<file path="src/rtl/pwm_multi_channel_if.sv">
// Configuration and output bundle of the multi-channel PWM generator.
// master drives the configuration; slave is the PWM core and drives the outputs.
interface pwm_multi_channel_if #(
   parameter int BW  = 8,
   parameter int NCH = 4
);
   logic                en_i;
   logic                load_i;
   logic [BW-1:0]       period_i;
   logic                center_i;
   logic [NCH*BW-1:0]   duty_i;
   logic [NCH-1:0]      pol_i;
   logic [NCH-1:0]      pwm_o;
   logic                sync_o;
   logic                pending_o;

   modport master (
      output en_i, load_i, period_i, center_i, duty_i, pol_i,
      input  pwm_o, sync_o, pending_o
   );

   modport slave (
      input  en_i, load_i, period_i, center_i, duty_i, pol_i,
      output pwm_o, sync_o, pending_o
   );
endinterface

</file>
<file path="src/rtl/pwm_multi_channel.sv">
// Multi-channel PWM on one shared period counter, edge/center aligned, double-buffered config.
// Latency: 1 cycle from counter to pwm_o/sync_o; no backpressure, the counter free-runs while en_i=1.
module pwm_multi_channel #(
   parameter int BW  = 8,
   parameter int NCH = 4
) (
   input  logic                   clk_i,
   input  logic                   rst_i,
   pwm_multi_channel_if.slave     bus
);

   logic [BW-1:0]       r_cnt;
   logic                r_dir_dn;

   logic [BW-1:0]       r_sh_period;
   logic                r_sh_center;
   logic [NCH*BW-1:0]   r_sh_duty;
   logic [NCH-1:0]      r_sh_pol;

   logic [BW-1:0]       r_act_period;
   logic                r_act_center;
   logic [NCH*BW-1:0]   r_act_duty;
   logic [NCH-1:0]      r_act_pol;

   logic                r_pending;
   logic [NCH-1:0]      r_pwm;
   logic                r_sync;

   logic                w_boundary;
   logic                w_transfer;
   logic [BW-1:0]       w_cnt_nxt;
   logic                w_dir_nxt;
   logic [NCH-1:0]      w_raw;

   // Edge mode treats any cnt beyond the period as a boundary so a stray count always wraps.
   always_comb begin
      w_boundary = 1'b0;
      if (!r_act_center) begin
         w_boundary = (r_cnt >= r_act_period);
      end else begin
         w_boundary = (r_dir_dn && (r_cnt == BW'(1))) || (r_act_period == '0);
      end
   end

   // While disabled the shadow is applied every cycle so the config is ready on enable.
   assign w_transfer = r_pending && (w_boundary || !bus.en_i);

   // Every transfer lands on a boundary or on a disabled cycle, both of which restart the
   // counter at 0/up, so a mode change never inherits a half-finished sweep.
   always_comb begin
      w_cnt_nxt = '0;
      w_dir_nxt = 1'b0;
      if (!bus.en_i || w_boundary) begin
         w_cnt_nxt = '0;
         w_dir_nxt = 1'b0;
      end else if (!r_act_center) begin
         w_cnt_nxt = r_cnt + BW'(1);
      end else if (!r_dir_dn) begin
         w_cnt_nxt = r_cnt + BW'(1);
         w_dir_nxt = (w_cnt_nxt >= r_act_period);
      end else if (r_cnt > BW'(1)) begin
         w_cnt_nxt = r_cnt - BW'(1);
         w_dir_nxt = 1'b1;
      end
   end

   always_comb begin
      w_raw = '0;
      for (int k = 0; k < NCH; k++) begin
         w_raw[k] = (r_cnt < r_act_duty[k*BW +: BW]);
      end
   end

   always_ff @(posedge clk_i) begin
      if (rst_i) begin
         r_cnt        <= '0;
         r_dir_dn     <= 1'b0;
         r_sh_period  <= '0;
         r_sh_center  <= 1'b0;
         r_sh_duty    <= '0;
         r_sh_pol     <= '0;
         r_act_period <= '0;
         r_act_center <= 1'b0;
         r_act_duty   <= '0;
         r_act_pol    <= '0;
         r_pending    <= 1'b0;
         r_pwm        <= '0;
         r_sync       <= 1'b0;
      end else begin
         r_cnt    <= w_cnt_nxt;
         r_dir_dn <= w_dir_nxt;

         if (bus.en_i) begin
            r_pwm  <= w_raw ^ r_act_pol;
            r_sync <= (r_cnt == '0);
         end else begin
            r_pwm  <= r_act_pol;
            r_sync <= 1'b0;
         end

         // The outgoing shadow transfers before a same-cycle load replaces it.
         if (w_transfer) begin
            r_act_period <= r_sh_period;
            r_act_center <= r_sh_center;
            r_act_duty   <= r_sh_duty;
            r_act_pol    <= r_sh_pol;
         end

         if (bus.load_i) begin
            r_sh_period <= bus.period_i;
            r_sh_center <= bus.center_i;
            r_sh_duty   <= bus.duty_i;
            r_sh_pol    <= bus.pol_i;
            r_pending   <= 1'b1;
         end else if (w_transfer) begin
            r_pending   <= 1'b0;
         end
      end
   end

   assign bus.pwm_o     = r_pwm;
   assign bus.sync_o    = r_sync;
   assign bus.pending_o = r_pending;

endmodule
</file>
<file path="src/flat_wrapper.sv">
// flat-port wrapper written by rule: the top's interface ports become plain ports
module pwm_multi_channel_flat 
#(
   parameter int BW  = 8,
   parameter int NCH = 4
)
  (clk_i, rst_i, bus_en_i, bus_load_i, bus_period_i, bus_center_i, bus_duty_i, bus_pol_i, bus_pwm_o, bus_sync_o, bus_pending_o);
  pwm_multi_channel_if #(.BW(BW), .NCH(NCH)) bus_i ();
  input  logic clk_i;
  input  logic rst_i;
  input wire logic [$bits(bus_i.en_i)-1:0] bus_en_i;
  input wire logic [$bits(bus_i.load_i)-1:0] bus_load_i;
  input wire logic [$bits(bus_i.period_i)-1:0] bus_period_i;
  input wire logic [$bits(bus_i.center_i)-1:0] bus_center_i;
  input wire logic [$bits(bus_i.duty_i)-1:0] bus_duty_i;
  input wire logic [$bits(bus_i.pol_i)-1:0] bus_pol_i;
  output wire logic [$bits(bus_i.pwm_o)-1:0] bus_pwm_o;
  output wire logic [$bits(bus_i.sync_o)-1:0] bus_sync_o;
  output wire logic [$bits(bus_i.pending_o)-1:0] bus_pending_o;
  assign bus_i.en_i = bus_en_i;
  assign bus_i.load_i = bus_load_i;
  assign bus_i.period_i = bus_period_i;
  assign bus_i.center_i = bus_center_i;
  assign bus_i.duty_i = bus_duty_i;
  assign bus_i.pol_i = bus_pol_i;
  assign bus_pwm_o = bus_i.pwm_o;
  assign bus_sync_o = bus_i.sync_o;
  assign bus_pending_o = bus_i.pending_o;
  pwm_multi_channel #(.BW(BW), .NCH(NCH)) u_core (.clk_i(clk_i), .rst_i(rst_i), .bus(bus_i));
endmodule
</file>
<file path="config.mk">
export PLATFORM = ihp-sg13g2
export DESIGN_NAME = pwm_multi_channel_flat
export DESIGN_NICKNAME = d
export VERILOG_FILES = /design/src/rtl/pwm_multi_channel_if.sv /design/src/rtl/pwm_multi_channel.sv /design/src/flat_wrapper.sv
export SDC_FILE = /design/constraint.sdc
export NUM_CORES = 1
export LEC_CHECK = 0
export BUFFER_PORTS_ARGS = -buffer_cell sg13g2_buf_2
export CORE_AREA = 18 18 163 166
export CTS_CLUSTER_SIZE = 8
export DETAILED_ROUTE_END_ITERATION = 12
export DIE_AREA = 0 0 181 184
export PLACE_DENSITY_LB_ADDON = 0.25
export SYNTH_ARGS = -nofsm -noshare
export SYNTH_HDL_FRONTEND = slang
export SYNTH_SLANG_ARGS = --single-unit
export TNS_END_PERCENT = 1
</file>
<file path="constraint.sdc">
create_clock -name clk_i -period 1.6 [get_ports clk_i]
set_input_delay 0.4 -clock clk_i [delete_from_list [all_inputs] [get_ports clk_i]]
set_output_delay 0.4 -clock clk_i [all_outputs]
set_load 0.01 [all_outputs]
</file>
==> results.cfg, run 1 <==
[detailed_routing]
ant_nets = 0
routed_wl_mm = 20.0
first_pass_iters = 4
via_per_inst = 5.73
num_vias = 5276
wl_per_cell_um = 21.8
drt_iter0_markers = 272
drc_errors = 0

[clock_network]
cts_buffers = 17
cts_sinks = 105
ctsHoldBuffers = 0
postCtsSetupBuffers = 0
cts.clk_slew.worst_paths_ns = 0.03
cts_resized = 0
clockBufferDepth = 2
worstSkewPairLatency_ns = 0.30
clockRootBuffer = buf_8
htree_num_levels = 4
tritoncts = built

[synthesis]
yosysSeqAreaShare_pct = 45.7
synth_cell_types = 34
ys_seq_elements = 105
synth_top_area_share_pct = 45.7
yosysWarnings = 1
avgSynthCellArea_um2 = 15.8
synth_area_leader_cell = dfrbpq_1
yosys-top-cells-area = dfrbpq_1, nor2b_1, mux2_1
synthesis.area_um2 = 11300
synthCells = 713

[timing]
fmax_ghz = 0.667
setup_tns_ns = 0
rsz0062_at_grt = false
report.final.slew_viol_count = 0
min_period_ns = 1.50
hold_viol = 0
fin_crit_sh_pct = 93.7
finalSetupViolCount = 0
drv_fanout = 1
worst_pin_slew_ns = 0.256
fin_ws_ns = 0.100
slew_headroom_pct = 89.8
finClkSkew_ns = 0.0101

[critical_path]
crit_path_start_kind = flop
crit_slowest_cell = dfrbpq_1
path_class = reg2reg
critical_path_arrival_ns = 1.65
cp_cell_sequence = buf_1 -> and4_2 -> nand3_1 -> xnor2_1 -> a22oi_1 -> nand4_1 -> a221oi_1
worstPathMaxFanout = 8
rrSetupSlack_ns = 0.10
critPathMaxStageDelay_ns = 0.24
r2r-start = u_core.r_cnt[1]$_SDFF_PP0_
cp.required_ns = 1.75
cp-end-kind = flop
critPathLaunch = u_core.r_cnt[1]$_SDFF_PP0_

[pwr]
clockPowerShare_pct = 35.1
combPwrFrac_pct = 7.2
leakagePower_nw = 534
p_per_area_nw_per_um2 = 484
switchingPower_mw = 1.02
p_total_mw = 6.44
seq_power_share_pct = 57.7
internal_power_mw = 5.42
switching_share_pct = 15.8
peakVddDrop_v = 0.0217

[worst_hold_path]
min-delay-start = bus_duty_i[10]
min_path_type = in2reg

[place]
finalWeightedCongestion = 0.497
port_buffers = 54
dp_worst_setup_slack_ns = 0.142
hpwl_mm = 16.0

[global_routing]
metal2_usage_pct = 21.7
grt_pass1_vias = 5350
grt_pass1_wl_mm = 32.7
grt.metal3_usage_pct = 12.7
grt_max_degree = 17
antenna_found_initial = 0
overflow = 0
top_usage_layer = Metal2
track_usage_pct = 8.32
use_metal4_pct = 0

[job]
maxCapViolations = 0

[floorplan]
dieArea_um2 = 33300
ioPinCount = 55
tap_cells = 0
core_area_um2 = 20800
die_w_um = 181
die_y_um = 184
rows = 38
initial_core_util_pct = 54.3

[finish]
final_nets = 964
drive_above_1_share_pct = 9.35
syn_to_final_growth_pct = 18.1
diodes = 0

[run_status]
status = finished with violations
violations = fanout limit
## logic make-up after synthesis
| family | count (synthesis) | share of synthesized area, % |
|---|---|---|
| simple gates | 342 | 26.6 |
| compound gates | 132 | 11.6 |
| flops | 105 | 45.7 |
| buf+inv | 76 | 7.10 |
| mux | 49 | 7.89 |
| xor+xnor | 8 | 1.03 |
| other cells | 1 | 0.0644 |
## layer usage
layer / routed length (um) / share of wire (%)
Metal5: 10 / 0.050
Metal4: 729 / 3.6
Metal3: 8570 / 43
Metal2: 10700 / 54
## final timing paths
check | end | cells past startpoint
worst max-delay path | u_core.r_dir_dn$_SDFF_PP0_ | 7
worst min-delay path | u_core.r_sh_duty[10]$_SDFFE_PP0P_ | 3
worst max register to register | u_core.r_dir_dn$_SDFF_PP0_ | 7
worst min register to register | u_core.r_sh_duty[15]$_SDFFE_PP0P_ | 2
## layout make-up
class                           count  area (um2)
Clock inverter                      7        38.1
Sequential cell                   105        5140
Multi-Input combinational cell    531        5310
Inverter                           18        99.8
Timing Repair Buffer              137        1190
Tie cell                          105         762
Fill cell                        1086        7450
Clock buffer                       17         749
## registers in the layout, summed over array words and instances, names as in the netlist, 4 cells and up
register	flops
u_core.r_sh_pol	4
u_core.r_sh_period	8
u_core.r_cnt	8
u_core.r_act_period	8
u_core.r_sh_duty	32
u_core.bus.pwm_o	4
u_core.r_act_pol	4
u_core.r_act_duty	32
## synth_stat cells
library cell	number
a22oi_1	9
a21oi_1	64
and3_1	2
o21ai_1	40
nand2b_1	81
a21o_1	3
and4_2	1
dfrbpq_1	105
nand3_1	12
a21oi_2	1
buf_16	5
inv_1	17
or3_1	1
xor2_1	2
buf_4	2
buf_8	3
inv_2	1
xnor2_1	6
tiehi	1
nand4_1	8
buf_1	34
nor3_1	7
nand2_1	70
nor4_1	11
and2_1	5
a221oi_1	15
buf_2	14
mux2_1	49
nor2_2	1
nor4_2	1
nor2_1	33
nor2b_1	101
nand3b_1	4
or2_1	4
## worst max-delay path: cells and delay by family, from the launching register on
family                 cells  cell delay (ns)
AND/OR/NAND/NOR            3             0.57
AO/OA/AOI/OAI              2             0.26
flip-flops                 1             0.24
buffers and inverters      1             0.15
XOR/XNOR                   1             0.15
## power by group through the flow
stage	Clock (mW)	Sequential (mW)	Combinational, mW
6_report	2.26	3.72	0.466
5_1_grt	2.40	3.72	0.514
4_1_cts	2.31	3.72	0.462
3_5_place_dp	0	3.75	0.460
3_3_place_gp	0	3.75	0.450
2_1_floorplan	0	3.73	0.362
## cell usage in the layout (no fill, tap or decap), drive strengths merged, types with 25 or more instances in the layout
cell type and count:
tiehi 105, dfrbpq 105, buf 154, inv 25, nor2b 101, nand2b 81
nand2 70, nor2 34, a21oi 65, o21ai 40, mux2 49
## per-stage QoR
step,area [um2],std cells,hold slack [ns],util [%]
2_1_floorplan,12000,817,0.281,-
3_3_place_gp,12500,896,0.292,60.3
3_5_place_dp,12500,896,0.292,60.3
4_1_cts,13300,920,0.251,64.1
5_1_grt,13300,920,0.244,64.1
6_report,13300,920,0.276,64.1
No activity file was read; power rests on OpenSTA's default activity.
==> inputs of run 2 (changes only) <==
--- a/config.mk
+++ b/config.mk
@@ -10,6 +10,7 @@
 export CTS_CLUSTER_SIZE = 8
 export DETAILED_ROUTE_END_ITERATION = 12
 export DIE_AREA = 0 0 181 184
+export GPL_TIMING_DRIVEN = 0
 export PLACE_DENSITY_LB_ADDON = 0.25
 export SYNTH_ARGS = -nofsm -noshare
 export SYNTH_HDL_FRONTEND = slang
==> results.cfg, run 2 (same netlist as run 1, synthesis figures left out) <==
[floorplan]
core_area_um2 = 20800
rows = 38
die_w_um = 181
die_y_um = 184
ioPinCount = 55
dieArea_um2 = 33300
tap_cells = 0
initial_core_util_pct = 54.3

[clock_network]
clockBufferDepth = 2
clockRootBuffer = buf_8
cts.clk_slew.worst_paths_ns = 0.03
cts_sinks = 105
tritoncts = built
htree_num_levels = 4
worstSkewPairLatency_ns = 0.30
cts_buffers = 17

[critical_path]
r2r_cells = 9
r2r-start = u_core.r_cnt[2]$_SDFF_PP0_
cp.depth = 9
cp_cell_sequence = buf_8 -> buf_2 -> and4_2 -> nand3_1 -> buf_2 -> xnor2_1 -> a221oi_1 -> and3_1 -> a221oi_1
rr_endpoint = u_core.r_dir_dn$_SDFF_PP0_
critPathLaunch = u_core.r_cnt[2]$_SDFF_PP0_
crit_path_start_kind = flop
path_class = reg2reg
cp-end-kind = flop
critical_path_arrival_ns = 1.74
cp_num_buf_inv = 3
critPathMaxStageDelay_ns = 0.24
cp_top_family = simple AND/OR/NAND/NOR gates
rrSetupSlack_ns = 0.02
crit_slowest_cell = and4_2
worstSetupEndpoint = u_core.r_dir_dn$_SDFF_PP0_
worstPathMaxFanout = 8
cp.required_ns = 1.77

[timing]
finClkSkew_ns = 0.00283
hold_viol = 0
slew_headroom_pct = 88.9
fin_crit_sh_pct = 98.5
fmax_ghz = 0.635
drv_fanout = 1
setup_tns_ns = 0
report.final.slew_viol_count = 0
worst_pin_slew_ns = 0.279
min_period_ns = 1.58
finalSetupViolCount = 0
rsz0062_at_grt = true

[global_routing]
grt_pass1_wl_mm = 37.8
overflow = 0
grt_pass1_vias = 5561
track_usage_pct = 9.97
grt_max_degree = 17
antenna_found_initial = 0

[pwr]
switching_share_pct = 16.5
p_total_mw = 6.58
peakVddDrop_v = 0.0258
internal_power_mw = 5.50
clockPowerShare_pct = 34.6
seq_power_share_pct = 56.4
p_per_area_nw_per_um2 = 472
leakagePower_nw = 515
combPwrFrac_pct = 9.0
switchingPower_mw = 1.08

[place]
hpwl_mm = 19.2
port_buffers = 53
dp.cells = 922
finalWeightedCongestion = 0.495

[finish]
layout_commonest_cell = tiehi
drive_above_1_share_pct = 12.8
layout_common_cells = tiehi, dfrbpq_1, nor2b_1
num-fill-cells = 1007
multi_input_area_um2 = 5330
instances_no_fill = 954
diodes = 0
largestRegisters = u_core.r_act_duty x32, u_core.r_sh_duty x32
seq_area_um2 = 5150
final_nets = 998
syn_to_final_growth_pct = 23.9

[detailed_routing]
drc_errors = 0
num_vias = 5678
first_pass_iters = 5
ant_nets = 0
wl_per_cell_um = 25.9
drt_iter0_markers = 327
routed_wl_mm = 24.7
via_per_inst = 5.95

[job]
maxCapViolations = 0

[worst_hold_path]
min_path_type = in2reg

[run_status]
status = finished with violations
violations = fanout limit
## run 2: what timing repair did
action | CTS | global route
hold endpoints to repair | 0 | 0
gates resized for setup | 25 | 18
endpoints found under the setup margin | 62 | 53
pin swaps | 4 | 10
setup buffers | 3 | 6
hold buffers | 0 | 0
## run 2: worst min path at each step
stage / cells after the start / endpoint / slack (ns) / start
detailed placement: 2 / u_core.r_sh_duty[22]$_SDFFE_PP0P_ / 0.30 / u_core.r_sh_duty[22]$_SDFFE_PP0P_
global placement: 2 / u_core.r_sh_period[2]$_SDFFE_PP0P_ / 0.29 / u_core.r_sh_period[2]$_SDFFE_PP0P_
floorplan: 2 / u_core.r_sh_period[7]$_SDFFE_PP0P_ / 0.28 / u_core.r_sh_period[7]$_SDFFE_PP0P_
CTS: 3 / u_core.r_sh_duty[22]$_SDFFE_PP0P_ / 0.26 / bus_duty_i[22]
finish: 3 / u_core.r_sh_duty[22]$_SDFFE_PP0P_ / 0.28 / bus_duty_i[22]
global route: 3 / u_core.r_sh_duty[4]$_SDFFE_PP0P_ / 0.25 / bus_duty_i[4]
## run 2: tightest hold or removal path, cell delays in order
cell and delay [ns]:
buf_2 0.06, nand2_1 0.04, a21oi_1 0.05
## run 2: metal layers
layer,GRT usage [%],vias up,wire [um]
Metal5,0,-,47
Metal4,1.07,10,1960
Metal3,14.5,309,10100
Metal2,25.8,2505,12700
Metal1,-,2854,-
## run 2: area by class of cell
class	instances	area share, %
plain buffers	57	4.69
flip-flops and latches	105	36.9
tie cells	105	5.46
repair buffers	114	8.43
multi-input cells	531	38.2
inverters	18	0.715
clock buffers	17	5.37
clock inverters	7	0.273
## run 2: power groups by stage
stage | Sequential [mW] | Clock, mW | Combinational, mW
5_1_grt | 3.72 | 2.40 | 0.633
6_report | 3.71 | 2.28 | 0.590
3_3_place_gp | 3.74 | 0 | 0.474
4_1_cts | 3.71 | 2.31 | 0.545
2_1_floorplan | 3.73 | 0 | 0.362
3_5_place_dp | 3.74 | 0 | 0.523
## run 2: through the flow
step           util, %  setup WS, ns  instance area, um2  hold slack [ns]
2_1_floorplan        -         0.336               12000            0.281
3_3_place_gp      60.2       -0.0370               12500            0.291
3_5_place_dp      62.1        -0.642               12900            0.295
4_1_cts           66.4       0.00583               13800            0.259
5_1_grt           67.2      -0.00714               14000            0.255
6_report          67.2        0.0241               14000            0.278
==> inputs of run 3 (changes only) <==
--- a/config.mk
+++ b/config.mk
@@ -6,11 +6,14 @@
 export NUM_CORES = 1
 export LEC_CHECK = 0
 export BUFFER_PORTS_ARGS = -buffer_cell sg13g2_buf_2
-export CORE_AREA = 18 18 163 166
+export CELL_PAD_IN_SITES_DETAIL_PLACEMENT = 0
+export CELL_PAD_IN_SITES_GLOBAL_PLACEMENT = 1
+export CORE_AREA = 18 18 173 176
 export CTS_CLUSTER_SIZE = 8
 export DETAILED_ROUTE_END_ITERATION = 12
-export DIE_AREA = 0 0 181 184
+export DIE_AREA = 0 0 191 194
 export GPL_TIMING_DRIVEN = 0
+export MAX_ROUTING_LAYER = Metal4
 export PLACE_DENSITY_LB_ADDON = 0.25
 export SYNTH_ARGS = -nofsm -noshare
 export SYNTH_HDL_FRONTEND = slang
==> results.cfg, run 3 (same netlist as run 1, synthesis figures left out) <==
[critical_path]
critical_path_arrival_ns = 1.75
cp-end-kind = flop
cp_common_cell = buf_16
cp.required_ns = 1.78
critPathLaunch = u_core.r_cnt[1]$_SDFF_PP0_
cp_cell_sequence = buf_8 -> nor2b_2 -> o21ai_1 -> a221oi_1 -> o21ai_1 -> buf_1 -> a21oi_2 -> buf_8 -> buf_16 -> buf_16 -> buf_16 -> mux2_1
worstPathMaxFanout = 8
r2r-start = u_core.r_cnt[1]$_SDFF_PP0_
path_class = reg2reg
cp_top_family = buffers and inverters
cp_num_buf_inv = 6
crit_slowest_cell = dfrbpq_2
critPathMaxStageDelay_ns = 0.19
crit_path_start_kind = flop

[timing]
drv_fanout = 1
finalSetupViolCount = 0
fin_ws_ns = 0.0376
hold_viol = 0
finClkSkew_ns = 0.00418
fin_crit_sh_pct = 97.7
fmax_ghz = 0.640
min_period_ns = 1.56
setup_tns_ns = 0
slew_headroom_pct = 87.4
worst_pin_slew_ns = 0.316
rsz0062_at_grt = true
report.final.slew_viol_count = 0

[clock_network]
htree_num_levels = 4
cts.clk_slew.worst_paths_ns = 0.03
ctsHoldBuffers = 0
worstSkewPairLatency_ns = 0.30
cts_sinks = 105
clockBufferDepth = 2
cts_buffers = 17
clockRootBuffer = buf_8
tritoncts = built

[global_routing]
grt_pass1_wl_mm = 37.4
grt_pass1_vias = 5564
grt_max_degree = 17
antenna_found_initial = 0
overflow = 0
track_usage_pct = 12.6

[worst_hold_path]
min_path_type = in2reg
min-delay-start = bus_duty_i[7]

[finish]
syn_to_final_growth_pct = 24.4
largestRegisters = u_core.r_act_duty x32, u_core.r_sh_duty x32
layout_commonest_cell = tiehi
stdcell_area_um2 = 14000
layout_common_cells = tiehi, dfrbpq_1, nor2b_1
diodes = 0
drive_above_1_share_pct = 12.8
final_nets = 1003

[detailed_routing]
routed_wl_mm = 24.4
drt_iter0_markers = 236
ant_nets = 0
num_vias = 5452
route.metal4.wl_um = 885
via_per_inst = 5.69
wl_per_cell_um = 25.4
first_pass_iters = 5
wl_metal2_mm = 12.7
dr_wl_metal3_mm = 10.8
drc_errors = 0

[place]
finalWeightedCongestion = 0.643
dp_worst_setup_slack_ns = -0.719
postPlaceCellArea_um2 = 12900
port_buffers = 53
hpwl_mm = 19.1

[pwr]
p_per_area_nw_per_um2 = 471
peakVddDrop_v = 0.0104
leakagePower_nw = 692
p_total_mw = 6.60

[floorplan]
dieArea_um2 = 37100
core_area_um2 = 24000
ioPinCount = 55
tap_cells = 0
initial_core_util_pct = 47.0
rows = 41
die_y_um = 194
die_w_um = 191

[job]
maxCapViolations = 0

[run_status]
violations = fanout limit
status = finished with violations
[run 3: cell types whose count changed in the layout (fill, tap and decap cells not counted), moves of 2 or more]
cell	delta
buf_4	-2
buf_1	+9
buf_8	+2
buf_2	-3
nor4_1	-4
nor4_2	+4
[run 3: area by class of cell]
cell class              instances  area (um2)
clock inverters                 7        38.1
flip-flops and latches        105        5150
fillers                      1349        9940
multi-input cells             531        5370
plain buffers                  56         640
inverters                      18         102
repair buffers                120        1200
tie cells                     105         762
clock buffers                  17         749
[run 3: where the power goes]
group          total, mW  internal (mW)  switching, mW
sequential          3.71           3.68         0.0344
combinational      0.597          0.320          0.277
clock               2.29           1.51          0.782
total               6.60           5.51           1.09
[run 3: worst min-delay path: stages]
cell     delay [ns]
buf_2          0.06
nand2_1        0.03
a21oi_1        0.05
[run 3: worst paths after layout]
kind	endpoint	slack, ns	depth (start not counted)
max	u_core.r_act_duty[15]$_SDFFE_PP0P_	0.04	12
max reg2reg	u_core.r_act_duty[15]$_SDFFE_PP0P_	0.04	12
min	u_core.r_sh_duty[7]$_SDFFE_PP0P_	0.27	3
min reg2reg	u_core.r_sh_duty[20]$_SDFFE_PP0P_	0.30	2
[run 3: metrics by stage]
step	hold slack [ns]	utilization (%)	std cells
floorplan	0.281	-	817
global placement	0.292	52.2	870
detailed placement	0.292	53.8	922
CTS	0.245	58.0	952
global route	0.241	58.5	959
finish	0.269	58.5	959
[run 3: repair_timing]
| item | CTS | global route |
|---|---|---|
| resized for setup | 30 | 16 |
| setup endpoints to repair | 56 | 54 |
| pin swaps | 4 | 5 |
| setup buffers | 6 | 9 |
[run 3: per-layer routing]
metal	part of all wire (%)	global-route usage [%]	vias to the layer above
Metal5	0	-	-
Metal4	3.6	0.0860	0
Metal3	44	14.5	142
Metal2	52	22.6	2454
Metal1	-	-	2856
